**config.mk**
```make
export PLATFORM = asap7
export DESIGN_NAME = icache_dm
export DESIGN_NICKNAME = d
export VERILOG_FILES = /design/src/rtl/cpu_types_pkg.sv /design/src/rtl/icache_types_pkg.sv /design/src/rtl/icache_frame_array.sv /design/src/rtl/icache_dm.sv
export SDC_FILE = /design/constraint.sdc
export NUM_CORES = 1
export LEC_CHECK = 0
export ABC_AREA = 0
export BUFFER_PORTS_ARGS = -buffer_cell BUFx2_ASAP7_75t_R
export CAP_MARGIN = 0
export CORE_MARGIN = 1.5
export CORE_UTILIZATION = 57
export CORNER = TC
export CTS_CLUSTER_DIAMETER = 40
export DETAILED_ROUTE_END_ITERATION = 12
export PLACE_DENSITY_LB_ADDON = 0.3
export SYNTH_ARGS = -nofsm -noshare
export SYNTH_HDL_FRONTEND = slang
export SYNTH_SLANG_ARGS = --single-unit
```
**constraint.sdc**
```tcl
# times in ps, capacitances in fF
create_clock -name CLK -period 616 [get_ports CLK]
set_clock_uncertainty 10 [all_clocks]
set_input_delay 123.2 -clock CLK [delete_from_list [all_inputs] [get_ports CLK]]
set_output_delay 123.2 -clock CLK [all_outputs]
set_load 3 [all_outputs]
```
**src/rtl/cpu_types_pkg.sv**
```systemverilog
// cpu_types_pkg: datapath-wide basic types shared by the memory-side blocks.
package cpu_types_pkg;
  typedef logic [31:0] word_t;
endpackage

```
**src/rtl/icache_types_pkg.sv**
```systemverilog
// icache_types_pkg: frame layout, FSM states and geometry for the direct-mapped icache.
package icache_types_pkg;
  import cpu_types_pkg::*;
  localparam int WORD_W = $bits(word_t);
  localparam int ICACHE_INDEX_BITS = 4;
  localparam int ICACHE_TAG_BITS = WORD_W - 2 - ICACHE_INDEX_BITS;
  typedef struct packed {
    logic valid;
    logic [ICACHE_TAG_BITS-1:0] tag;
    word_t data;
  } icache_frame_t;
  typedef enum logic {IDLE, FETCH} icache_state_t;
endpackage

```
**src/rtl/icache_frame_array.sv**
```systemverilog
// icache_frame_array: frame storage with a combinational read port, a synchronous
// write port and a flush-all that overrides any same-cycle write of the valid bit.
module icache_frame_array
  import cpu_types_pkg::*;
#(
  parameter int INDEX_BITS = 4,
  parameter int TAG_BITS = 26
) (
  input  logic                  CLK,
  input  logic                  RST,
  input  logic                  flush,
  input  logic [INDEX_BITS-1:0] rd_index,
  output logic                  rd_valid,
  output logic [TAG_BITS-1:0]   rd_tag,
  output logic [31:0]           rd_data,
  input  logic                  we,
  input  logic                  wr_valid,
  input  logic [INDEX_BITS-1:0] wr_index,
  input  logic [TAG_BITS-1:0]   wr_tag,
  input  logic [31:0]           wr_data
);
  localparam int FRAMES = 1 << INDEX_BITS;
  logic [FRAMES-1:0] valid;
  logic [TAG_BITS-1:0] tags [FRAMES];
  word_t data [FRAMES];
  assign rd_valid = valid[rd_index];
  assign rd_tag = tags[rd_index];
  assign rd_data = data[rd_index];
  always_ff @(posedge CLK or posedge RST)
    if (RST) valid <= '0;
    else if (flush) valid <= '0;
    else if (we) valid[wr_index] <= wr_valid;
  always_ff @(posedge CLK)
    if (we) begin
      tags[wr_index] <= wr_tag;
      data[wr_index] <= wr_data;
    end
endmodule

```
**src/rtl/icache_dm.sv**
```systemverilog
// icache_dm: direct-mapped single-word-block instruction cache with a blocking miss FSM.
// Define ICACHE_PERF_CNT_EN to add saturating hit_count/miss_count outputs.
module icache_dm
  import icache_types_pkg::*;
#(
  parameter int INDEX_BITS = ICACHE_INDEX_BITS
) (
  input  logic        CLK,
  input  logic        RST,
  input  logic        imemREN,
  input  logic [31:0] imemaddr,
  output logic        ihit,
  output logic [31:0] imemload,
  input  logic        iflush,
  output logic        iREN,
  output logic [31:0] iaddr,
  input  logic        iwait,
  input  logic [31:0] iload
`ifdef ICACHE_PERF_CNT_EN
  ,
  output logic [31:0] hit_count,
  output logic [31:0] miss_count
`endif
);
  localparam int TAG_BITS = 30 - INDEX_BITS;
  icache_state_t state, state_n;
  logic [31:0] fill_addr;
  logic fill_kill, rd_valid, raw_hit, miss, fill;
  logic [TAG_BITS-1:0] rd_tag;
  logic [31:0] rd_data;
  logic unused_byte_bits;
  assign unused_byte_bits = ^imemaddr[1:0];
  icache_frame_array #(.INDEX_BITS(INDEX_BITS), .TAG_BITS(TAG_BITS)) u_frames (
    .CLK(CLK),
    .RST(RST),
    .flush(iflush),
    .rd_index(imemaddr[1+INDEX_BITS:2]),
    .rd_valid(rd_valid),
    .rd_tag(rd_tag),
    .rd_data(rd_data),
    .we(fill),
    .wr_valid(!fill_kill),
    .wr_index(fill_addr[1+INDEX_BITS:2]),
    .wr_tag(fill_addr[31:2+INDEX_BITS]),
    .wr_data(iload)
  );
  always_ff @(posedge CLK or posedge RST)
    if (RST) state <= IDLE;
    else state <= state_n;
  always_comb begin
    raw_hit = (state == IDLE) && imemREN && rd_valid && (rd_tag == imemaddr[31:2+INDEX_BITS]);
    ihit = raw_hit && !iflush;
    imemload = ihit ? rd_data : '0;
    miss = (state == IDLE) && imemREN && !raw_hit;
    fill = (state == FETCH) && !iwait;
    iREN = (state == FETCH);
    iaddr = fill_addr;
    state_n = miss ? FETCH : fill ? IDLE : state;
  end
  // A flush seen at any point of a fill poisons that fill so stale data never becomes valid.
  always_ff @(posedge CLK or posedge RST)
    if (RST) begin
      fill_addr <= '0;
      fill_kill <= 1'b0;
    end else begin
      if (miss) fill_addr <= {imemaddr[31:2], 2'b00};
      fill_kill <= (state == FETCH) && !fill && (fill_kill || iflush);
    end
`ifdef ICACHE_PERF_CNT_EN
  always_ff @(posedge CLK or posedge RST)
    if (RST) begin
      hit_count <= '0;
      miss_count <= '0;
    end else begin
      hit_count <= hit_count + {31'b0, ihit && !(&hit_count)};
      miss_count <= miss_count + {31'b0, miss && !(&miss_count)};
    end
`endif
endmodule

```
==> run_results.csv, run 1 <==
group,metric,value,unit
setup_path,reg2reg_slack,131,ps
floorplan,io_pins,135,
timing,worst_slew_pin_slew,277.8,ps
floorplan,start_util,57.35,%
timing,setup_slack,-60.50,ps
power,p_int,5.593,mW
finish,final_cell_count_no_fill,5803,
grt,grt_pass1_wl,24610,um
placement,place.gp.congestion,0.5858,
power,p_seq_share,49.5,%
setup_path,crit_start,"imemaddr[4]",
power,p_leak,635.5,nW
setup_path,rr_endpoint,"u_frames.data[14][1]$_DFFE_PP_",
clock_tree,hold_buffers,0,
yosys,synth_cell_types,43,
placement,portBuffers,130,
floorplan,core_area,1200,um^2
setup_path,crit_fanout,22,
timing,final.setup.tns,-1796,ps
setup_path,reg2reg_depth,5,
route,wl_per_cell,2.891,um
route,firstDrtPassIters,5,
yosys,synth_area,688.2,um^2
clock_tree,cts_root_buf,"BUFx8",
placement,dpl.cell_count,5691,
route,vias,49458,
flow_run,maxCapViolations,0,
finish,post-route-util,60.27,%
route,finalWirelength,16780,um
clock_tree,cts_tree,"built",
floorplan,num_rows,128,
power,max-vdd-ir-drop,3.993,mV
hold_path,hold_depth,2,
timing,setup_violations,33,
setup_path,worstReg2RegStart,"iaddr[5]$_DFFE_PP0P_",
setup_path,cp-start-kind,"input port",
clock_tree,cts_inserted_buffers,52,
grt,grt_max_degree,122,
power,combPwrFrac,32.2,%
yosys,synth_area_per_cell,0.1256,um^2
power,power,7.828,mW
clock_tree,cts_buffer_depth,3,
setup_path,critPathMaxStageDelay,56,ps
yosys,yosysSeqAreaShare,41.96,%
clock_tree,clk_latency,112,ps
power,sw_frac_of_total,28.54,%
setup_path,crit_cells,13,
floorplan,fp.dieW,37.75,um
clock_tree,path_clk_slew,23,ps
setup_path,worst_path_dominant_cell_family,"compound AO/OA/AOI/OAI gates",
timing,drv_slew,0,
yosys,synth_seq_cells,976,
finish,layout-drive-gt1-share,28.26,%
yosys,synthCells,5479,
setup_path,critPathRequiredTime,483,ps
setup_path,worstPathArrival,543,ps
finish,fillers,6193,
hold_path,min_path_type,"in -> reg",
timing,rsz0062_at_grt,"yes",
route,drtIter0Drc,1294,
grt,grt_usage,13.53,%
setup_path,crit_chain,"BUFx8, BUFx12f, NAND2x1, OA211x2, OA33x2, AO21x1, AO32x1, AOI211x1, AND4x2, AND5x2, BUFx12f, OA21x2, BUFx6f",
grt,grt_overflow,0,
setup_path,critPathBufInv,4,
timing,finalCritPeriodShare,109.8,%
timing,max_slew_margin,13.18,%
setup_path,crit_path_frequent_cell,"BUFx12f",
grt,grt_pass1_vias,42502,
hold_path,hold-path-endpoint,"fill_kill$_DFF_PP0_",
hold_path,worstHoldStart,"iflush",
yosys,async_flop_share,4.918,%
power,p_per_area,10820,nW/um^2
power,p_sw,2.234,mW
run_status,status,"complete, but fails checks",
route,vias_per_cell,8.523,
placement,detailed_place_hpwl,10240,um
timing,min_period,676.5,ps
setup_path,critPathKind,"in -> out",
floorplan,die_y,37.75,um
placement,dpl_worst_slack,-85.19,ps
clock_tree,cts_htree_levels,2,
run_status,violations,"setup timing",
clock_tree,cts.sinks,976,
yosys,ys_warn_count,1,
floorplan,dieArea,1425,um^2
route,drc,0,
route,drtAntennaViolNets,0,
timing,fmax,1.478,GHz
setup_path,endpoint_kind,"output port",
timing,hold_viol_final,0,
yosys,synth_ff_type,"DFFHQNx1",
finish,n_antenna_cell,0,
setup_path,crit_slowest_cell,"AND5x2",
finish,nNetsFinal,5511,
power,p_clk_share,18.3,%
finish,area_growth,5.086,%
==> worst reg2reg max path, stage delays in order (launching register included) <==
cell and delay, ps:
DFFASRHQNx1 95, NOR2x1 102, BUFx6f 60, AND2x2 103
NOR2x1 74, AO21x1 29
==> Yosys cell counts (all sizes together), types with 4 or more instances <==
cell type / n / share of area (%)
AOI211: 38 / 0.97
NAND2: 656 / 8.3
AO22: 40 / 0.76
XNOR2: 10 / 0.23
DFFHQN: 928 / 39
OR4: 13 / 0.19
AOI22: 6 / 0.13
OAI21: 16 / 0.27
AND5: 8 / 0.19
AND3: 253 / 3.2
AO21: 862 / 11
NOR2: 367 / 4.7
OR3: 144 / 1.8
INV: 430 / 2.7
AND4: 47 / 0.70
OA21: 460 / 6.8
BUF: 510 / 5.7
AND2: 192 / 2.4
OR2: 11 / 0.14
OA211: 391 / 6.6
NAND3: 18 / 0.44
AOI21: 8 / 0.14
NOR3: 12 / 0.28
DFFASRHQN: 48 / 2.6
OA33: 4 / 0.085
==> kinds of logic after synthesis <==
group / synth area share [%]
AND/OR/NAND/NOR: 22.43
flip-flops: 41.96
AO/OA/AOI/OAI: 26.86
other: 0.01271
buffers and inverters: 8.474
XOR/XNOR: 0.2585
==> layout make-up <==
type / instances / area [um^2] / share of cell area [%]
clock buffers: 86 / 22.26 / 3.078
well taps: 321 / 9.360 / 1.294
clock inverters: 8 / 1.210 / 0.1673
tie cells: 50 / 2.187 / 0.3024
flip-flops and latches: 976 / 288.8 / 39.93
repair buffers: 371 / 39.26 / 5.429
multi-input cells: 3561 / 341.2 / 47.17
inverters: 430 / 18.97 / 2.623
==> power groups by stage <==
stage                     Clock, mW  Sequential, mW  Combinational [mW]
after floorplan                   0            3.90                2.25
after global placement            0            3.94                2.45
after detailed placement          0            3.95                2.48
after CTS                      1.43            3.88                2.50
after global routing           1.49            3.91                2.64
final                          1.43            3.88                2.52
==> worst max-delay path by stage <==
stage	endpoint
floorplan	imemload[10]
global placement	imemload[14]
detailed placement	imemload[10]
CTS	imemload[0]
global route	imemload[14]
finish	imemload[14]
==> cells in the final DEF (no fill, tap or decap), types with 16 or more instances in the layout <==
master and n:
AND2x2 190, AND3x1 253, AND4x1 46, AO21x1 861, AO22x1 38, AOI211x1 38, BUFx16f 49, BUFx2 102
BUFx3 162, BUFx6f 91, DFFASRHQNx1 48, DFFHQNx1 928, INVx1 425, NAND2x1 655, NAND3x1 17, NOR2x1 367
OA211x2 391, OA21x2 460, OAI21x1 16, OR3x1 144, TIEHIx1 48
==> metrics by stage <==
| stage | instance area [um^2] | hold WS, ps |
|---|---|---|
| after floorplan | 690.4 | 42.25 |
| after global placement | 693.5 | 44.09 |
| after detailed placement | 693.5 | 43.95 |
| after CTS | 721.0 | 27.58 |
| after global routing | 723.2 | 26.53 |
| final | 723.2 | 35.73 |
==> sequential cells by signal (all words and copies together) (netlist names) <==
register        count
u_frames.data     512
u_frames.tags     416
iaddr              30
u_frames.valid     16
fill_kill           1
iREN                1
==> what timing repair did <==
item	4_1_cts	5_1_grt
pin swaps	3	14
setup endpoints to repair	33	33
setup buffers	4	9
gates resized for setup	85	24
gates cloned	1	5
==> per-layer routing <==
| metal | track usage, % | wire, um |
|---|---|---|
| M6 | 0.06022 | 17 |
| M7 | 0 | 0 |
| M5 | 1.840 | 326 |
| M4 | 2.688 | 2157 |
| M2 | 32.59 | 5949 |
| M3 | 28.39 | 8324 |
(Power assumes the default switching activity.)
==> inputs of run 2 (changes only) <==
--- a/config.mk
+++ b/config.mk
@@ -8,8 +8,10 @@
 export ABC_AREA = 0
 export BUFFER_PORTS_ARGS = -buffer_cell BUFx2_ASAP7_75t_R
 export CAP_MARGIN = 0
+export CELL_PAD_IN_SITES_DETAIL_PLACEMENT = 1
+export CELL_PAD_IN_SITES_GLOBAL_PLACEMENT = 2
 export CORE_MARGIN = 1.5
-export CORE_UTILIZATION = 57
+export CORE_UTILIZATION = 38
 export CORNER = TC
 export CTS_CLUSTER_DIAMETER = 40
 export DETAILED_ROUTE_END_ITERATION = 12
==> run 2 against run 1 <==
  * The run still ends with setup timing unresolved
  * Critical path depth grew 1
  * Wire length grew 18%
  * Core utilization shrank 19 points
  * Combinational power grew 2%
  * Hold slack lost 13 ps
  * First-iteration DRC count shrank 28%
  * Largest cell class unchanged
  * Largest power group unchanged
==> run_results.csv, run 2 (same netlist as run 1, synthesis figures left out) <==
group,metric,value,unit
hold_path,min_path_type,"in -> reg",
grt,grt_max_degree,130,
clock_tree,clk_latency,118,ps
clock_tree,cts_tree,"built",
finish,top_register,"u_frames.data",
setup_path,crit_fanout,22,
route,vias,49966,
finish,layout-drive-gt1-share,28.98,%
route,drc,0,
timing,drv_slew,0,
placement,detailed_place_hpwl,11970,um
floorplan,die_y,45.56,um
timing,fmax,1.456,GHz
timing,max_slew_margin,15.45,%
placement,portBuffers,130,
grt,grt_usage,11.06,%
timing,finalCritPeriodShare,111.5,%
floorplan,io_pins,135,
timing,worst_slew_pin_slew,270.6,ps
route,firstDrtPassIters,4,
floorplan,num_rows,157,
run_status,status,"complete, but fails checks",
setup_path,critPathRequiredTime,483,ps
clock_tree,cts_inserted_buffers,57,
timing,setup_violations,33,
setup_path,cp-start-kind,"input port",
floorplan,start_util,38.20,%
setup_path,critPathKind,"in -> out",
clock_tree,cts_root_buf,"BUFx8",
finish,final_cell_mix,"928 x DFFHQNx1, 860 x AO21x1, 653 x NAND2x1",
floorplan,dieArea,2075,um^2
timing,hold_viol_final,0,
timing,min_period,686.7,ps
clock_tree,path_clk_slew,16,ps
finish,mostFrequentLayoutCell,"DFFHQNx1",
grt,grt_pass1_wl,28170,um
route,drtAntennaViolNets,0,
finish,nNetsFinal,5554,
grt,grt_overflow,0,
timing,final.setup.tns,-2191,ps
finish,largest_register_ffs,512,
power,p_leak,657.2,nW
route,vias_per_cell,8.433,
power,p_per_area,10900,nW/um^2
route,finalWirelength,19830,um
flow_run,maxCapViolations,0,
clock_tree,cts_buffer_depth,3,
route,drtIter0Drc,926,
timing,setup_slack,-70.67,ps
timing,rsz0062_at_grt,"yes",
floorplan,fp.dieW,45.56,um
setup_path,worstPathArrival,553,ps
finish,fillers,10779,
finish,area_growth,7.093,%
run_status,violations,"setup timing",
floorplan,core_area,1801,um^2
setup_path,endpoint_kind,"output port",
placement,place.gp.congestion,0.5624,
clock_tree,cts_htree_levels,2,
grt,grt_pass1_vias,44235,
power,max-vdd-ir-drop,4.295,mV
finish,n_antenna_cell,0,
route,wl_per_cell,3.347,um
clock_tree,cts.sinks,976,
power,power,8.033,mW
-- run 2: repair_timing --
item / in CTS / in global routing
cloned: 5 / 5
setup buffers: 10 / 11
setup endpoints to repair: 33 / 33
hold buffers: 1 / 0
pin swaps: 7 / 29
resized for setup: 76 / 50
hold endpoints to repair: 6 / 0
-- run 2: through the flow --
step | area (um^2) | utilization (%) | setup WS [ps] | std cells | hold WS (ps)
after global routing | 737.0 | 40.91 | -78.17 | 5925 | 11.22
final | 737.0 | 40.91 | -70.67 | 5925 | 22.52
after global placement | 699.5 | 38.83 | -89.10 | 5785 | 43.70
after CTS | 731.8 | 40.62 | -67.03 | 5907 | 7.078
after floorplan | 690.4 | - | -0.6062 | 5527 | 42.25
after detailed placement | 699.5 | 38.83 | -89.45 | 5785 | 44.45
-- run 2: critical path, stage by stage --
cell	delay, ps
BUFx8	24
INVx3	12
BUFx12f	24
OA211x2	41
OA33x2	44
NAND2x2	21
XOR2x1	24
AND5x1	42
AND4x2	41
AND5x2	42
BUFx12f	22
BUFx12f	25
OA21x2	27
BUFx6f	19
-- run 2: metal layers --
layer / vias to the layer above / wire [um] / global-route usage (%)
M3: 2073 / 10110 / 24.16
M1: 18394 / - / -
M5: 2 / 315 / 1.331
M7: - / 0 / 0
M6: 0 / 0 / 0
M4: 238 / 1303 / 1.596
M2: 29259 / 8097 / 26.18
-- run 2: final cells by class --
type | count | area, um^2 | share of cell area (%)
Tie cell | 50 | 2.187 | 0.2967
Clock inverter | 14 | 1.925 | 0.2611
Timing Repair Buffer | 409 | 46.77 | 6.346
Sequential cell | 976 | 288.8 | 39.18
Multi-Input combinational cell | 3561 | 341.5 | 46.34
Inverter | 430 | 19.01 | 2.580
Tap cell | 393 | 11.46 | 1.555
Clock buffer | 92 | 25.35 | 3.440
-- run 2: path summary, 6_finish.rpt --
kind | from | end | slack (ps) | cells after the start
setup / recovery | imemaddr[4] | imemload[11] | -71 | 14
hold / removal | iflush | fill_kill$_DFF_PP0_ | 23 | 2
setup reg to reg | iaddr[5]$_DFFE_PP0P_ | u_frames.tags[13][11]$_DFFE_PP_ | 153 | 6
hold reg to reg | u_frames.tags[5][7]$_DFFE_PP_ | u_frames.tags[5][7]$_DFFE_PP_ | 44 | 1
max in group asynchronous | RST | iaddr[17]$_DFFE_PP0P_ | 447 | 4
min in group asynchronous | RST | fill_kill$_DFF_PP0_ | 30 | 3
-- run 2: power by group --
group	total (mW)	internal, mW	switching [mW]
registers	3.87	3.38	0.495
clock network	1.60	0.883	0.718
logic	2.56	1.47	1.09
==> inputs of run 3 (changes only) <==
--- a/config.mk
+++ b/config.mk
@@ -16,6 +16,8 @@
 export CTS_CLUSTER_DIAMETER = 40
 export DETAILED_ROUTE_END_ITERATION = 12
 export PLACE_DENSITY_LB_ADDON = 0.3
+export RECOVER_POWER = 25
+export SETUP_SLACK_MARGIN = 30.0
 export SYNTH_ARGS = -nofsm -noshare
 export SYNTH_HDL_FRONTEND = slang
 export SYNTH_SLANG_ARGS = --single-unit
==> run 3 against run 2 <==
  * The flow finishes with violations (capacitance limit, slew limit, setup timing)
  * First-iteration DRC count is 10% higher
  * Global-route usage decreased by 0.099 points
  * Sequential share of layout area up 0.46 points
  * Sequential power hardly changed
  * Clock power is 8% lower
  * Core utilization shrank 0.47 points
  * Die area did not move
  * Total power is 1.8% lower
  * Sequential cell count unchanged
  * Largest cell class unchanged
==> run_results.csv, run 3 (same netlist as run 1, synthesis figures left out) <==
group,metric,value,unit
run_status,status,"complete, but fails checks",
run_status,violations,"capacitance limit, slew limit, setup timing",
route,vias,49397,
power,power,7.887,mW
setup_path,worstPathArrival,558,ps
clock_tree,cts_buffer_depth,3,
placement,place.gp.congestion,0.5630,
finish,final_cell_mix,"928 x DFFHQNx1, 861 x AO21x1, 654 x NAND2x1",
finish,layout-drive-gt1-share,28.70,%
timing,setup_slack,-75.41,ps
timing,drv_slew,386,
floorplan,num_rows,157,
placement,portBuffers,130,
placement,detailed_place_hpwl,12100,um
finish,top_register,"u_frames.data",
timing,fin_worst_hold_slack,20.69,ps
grt,gr-usage-m3,23.89,%
route,wl_per_cell,3.338,um
placement,dpl_cell_area,700.0,um^2
floorplan,die_y,45.56,um
route,finalWirelength,19740,um
timing,max_slew_margin,-55.08,%
clock_tree,path_clk_slew,19,ps
timing,setup_violations,33,
floorplan,io_pins,135,
route,dr_wl_m3,10070,um
clock_tree,cts_htree_levels,2,
timing,rsz0062_at_grt,"yes",
clock_tree,cts.sinks,976,
finish,post-route-util,40.44,%
power,max-vdd-ir-drop,5.328,mV
clock_tree,cts_root_buf,"BUFx8",
setup_path,crit_fanout,16,
timing,worst_slew_pin_slew,496.3,ps
setup_path,cp-start-kind,"input port",
setup_path,endpoint_kind,"output port",
timing,final.setup.tns,-2339,ps
grt,grt_pass1_wl,27860,um
grt,grtUsagem4,1.500,%
route,drtAntennaViolNets,0,
route,drtIter0Drc,1021,
grt,grt_usage,10.96,%
clock_tree,cts_inserted_buffers,55,
flow_run,maxCapViolations,1,
clock_tree,clk_latency,116,ps
route,vias_per_cell,8.355,
timing,fmax,1.446,GHz
grt,grt_pass1_vias,43548,
route,wl_m2,8155,um
floorplan,core_area,1801,um^2
route,firstDrtPassIters,5,
finish,nNetsFinal,5544,
setup_path,critPathRequiredTime,483,ps
finish,area_growth,5.853,%
grt,grt_max_degree,113,
clock_tree,hold_buffers,0,
finish,largest_register_ffs,512,
finish,mostFrequentLayoutCell,"DFFHQNx1",
finish,final_area,728.5,um^2
finish,n_antenna_cell,0,
grt,globalRoute.busiestLayer,"M2",
grt,grt_overflow,0,
power,p_per_area,10830,nW/um^2
hold_path,min_path_type,"in -> reg",
floorplan,start_util,38.20,%
timing,min_period,691.4,ps
grt,grt_util_m2,25.99,%
route,dr_wl_m4,1159,um
floorplan,fp.dieW,45.56,um
clock_tree,cts_tree,"built",
timing,hold_viol_final,0,
power,p_leak,641.1,nW
floorplan,dieArea,2075,um^2
timing,finalCritPeriodShare,112.2,%
setup_path,critPathKind,"in -> out",
route,drc,0,
==> run 3: cell types whose count changed in the layout (fill, tap and decap cells not counted), sizes merged <==
cell	change
CKINVDC	-1
BUF	-12
==> run 3: path summary, 6_finish.rpt <==
check | from | to | slack, ps | depth (start not counted)
worst max-delay path | imemaddr[2] | imemload[4] | -75 | 15
worst min-delay path | iflush | fill_kill$_DFF_PP0_ | 21 | 2
worst max register to register | iaddr[4]$_DFFE_PP0P_ | u_frames.tags[4][18]$_DFFE_PP_ | 92 | 5
worst min register to register | u_frames.tags[5][7]$_DFFE_PP_ | u_frames.tags[5][7]$_DFFE_PP_ | 44 | 1
max in group asynchronous | RST | iaddr[12]$_DFFE_PP0P_ | 340 | 3
min in group asynchronous | RST | fill_kill$_DFF_PP0_ | 85 | 2
==> run 3: layer usage <==
layer  share of wire, %  up-vias
M6                    0        0
M1                    -    18371
M7                    0        -
M3                   51     1893
M5                  1.8        0
M4                  5.9      217
M2                   41    28916
==> run 3: report_power, final <==
group	switching [mW]	total, mW	internal (mW)
sequential	0.494	3.87	3.38
clock	0.699	1.48	0.780
combinational	1.08	2.53	1.46
==> run 3: what timing repair did <==
action / 4_1_cts / 5_1_grt
gates resized for setup: 2 / 87
setup buffers: 0 / 10
cloned: 0 / 5
pin swaps: 0 / 15
endpoints found under the setup margin: 33 / 33
==> run 3: area by class of cell <==
type                       count  area [um^2]
clock buffer                  88        22.69
fill                       10825         1073
inverter                     430        18.95
clock inverter                13        1.429
tap                          393        11.46
timing repair buffer         401        41.80
multi-input combinational   3561        341.2
tie                           50        2.187
sequential                   976        288.8
==> run 3: stage by stage <==
stage               instances  worst slack (ps)
floorplan                5527             4.776
global placement         5796            -75.14
detailed placement       5796            -76.04
CTS                      5897            -75.24
global route             5912            -84.76
finish                   5912            -75.41
==> run 3: worst max-delay path, cell delays in order <==
cell and delay [ps]:
BUFx12f 20, BUFx12f 23, BUFx6f 34, BUFx3 24
OA211x2 31, AO21x1 26, OR3x1 34, AOI22x1 18
AO31x2 23, AND4x1 34, AND5x2 51, BUFx6f 28
BUFx6f 22, OA21x2 22, BUFx2 23
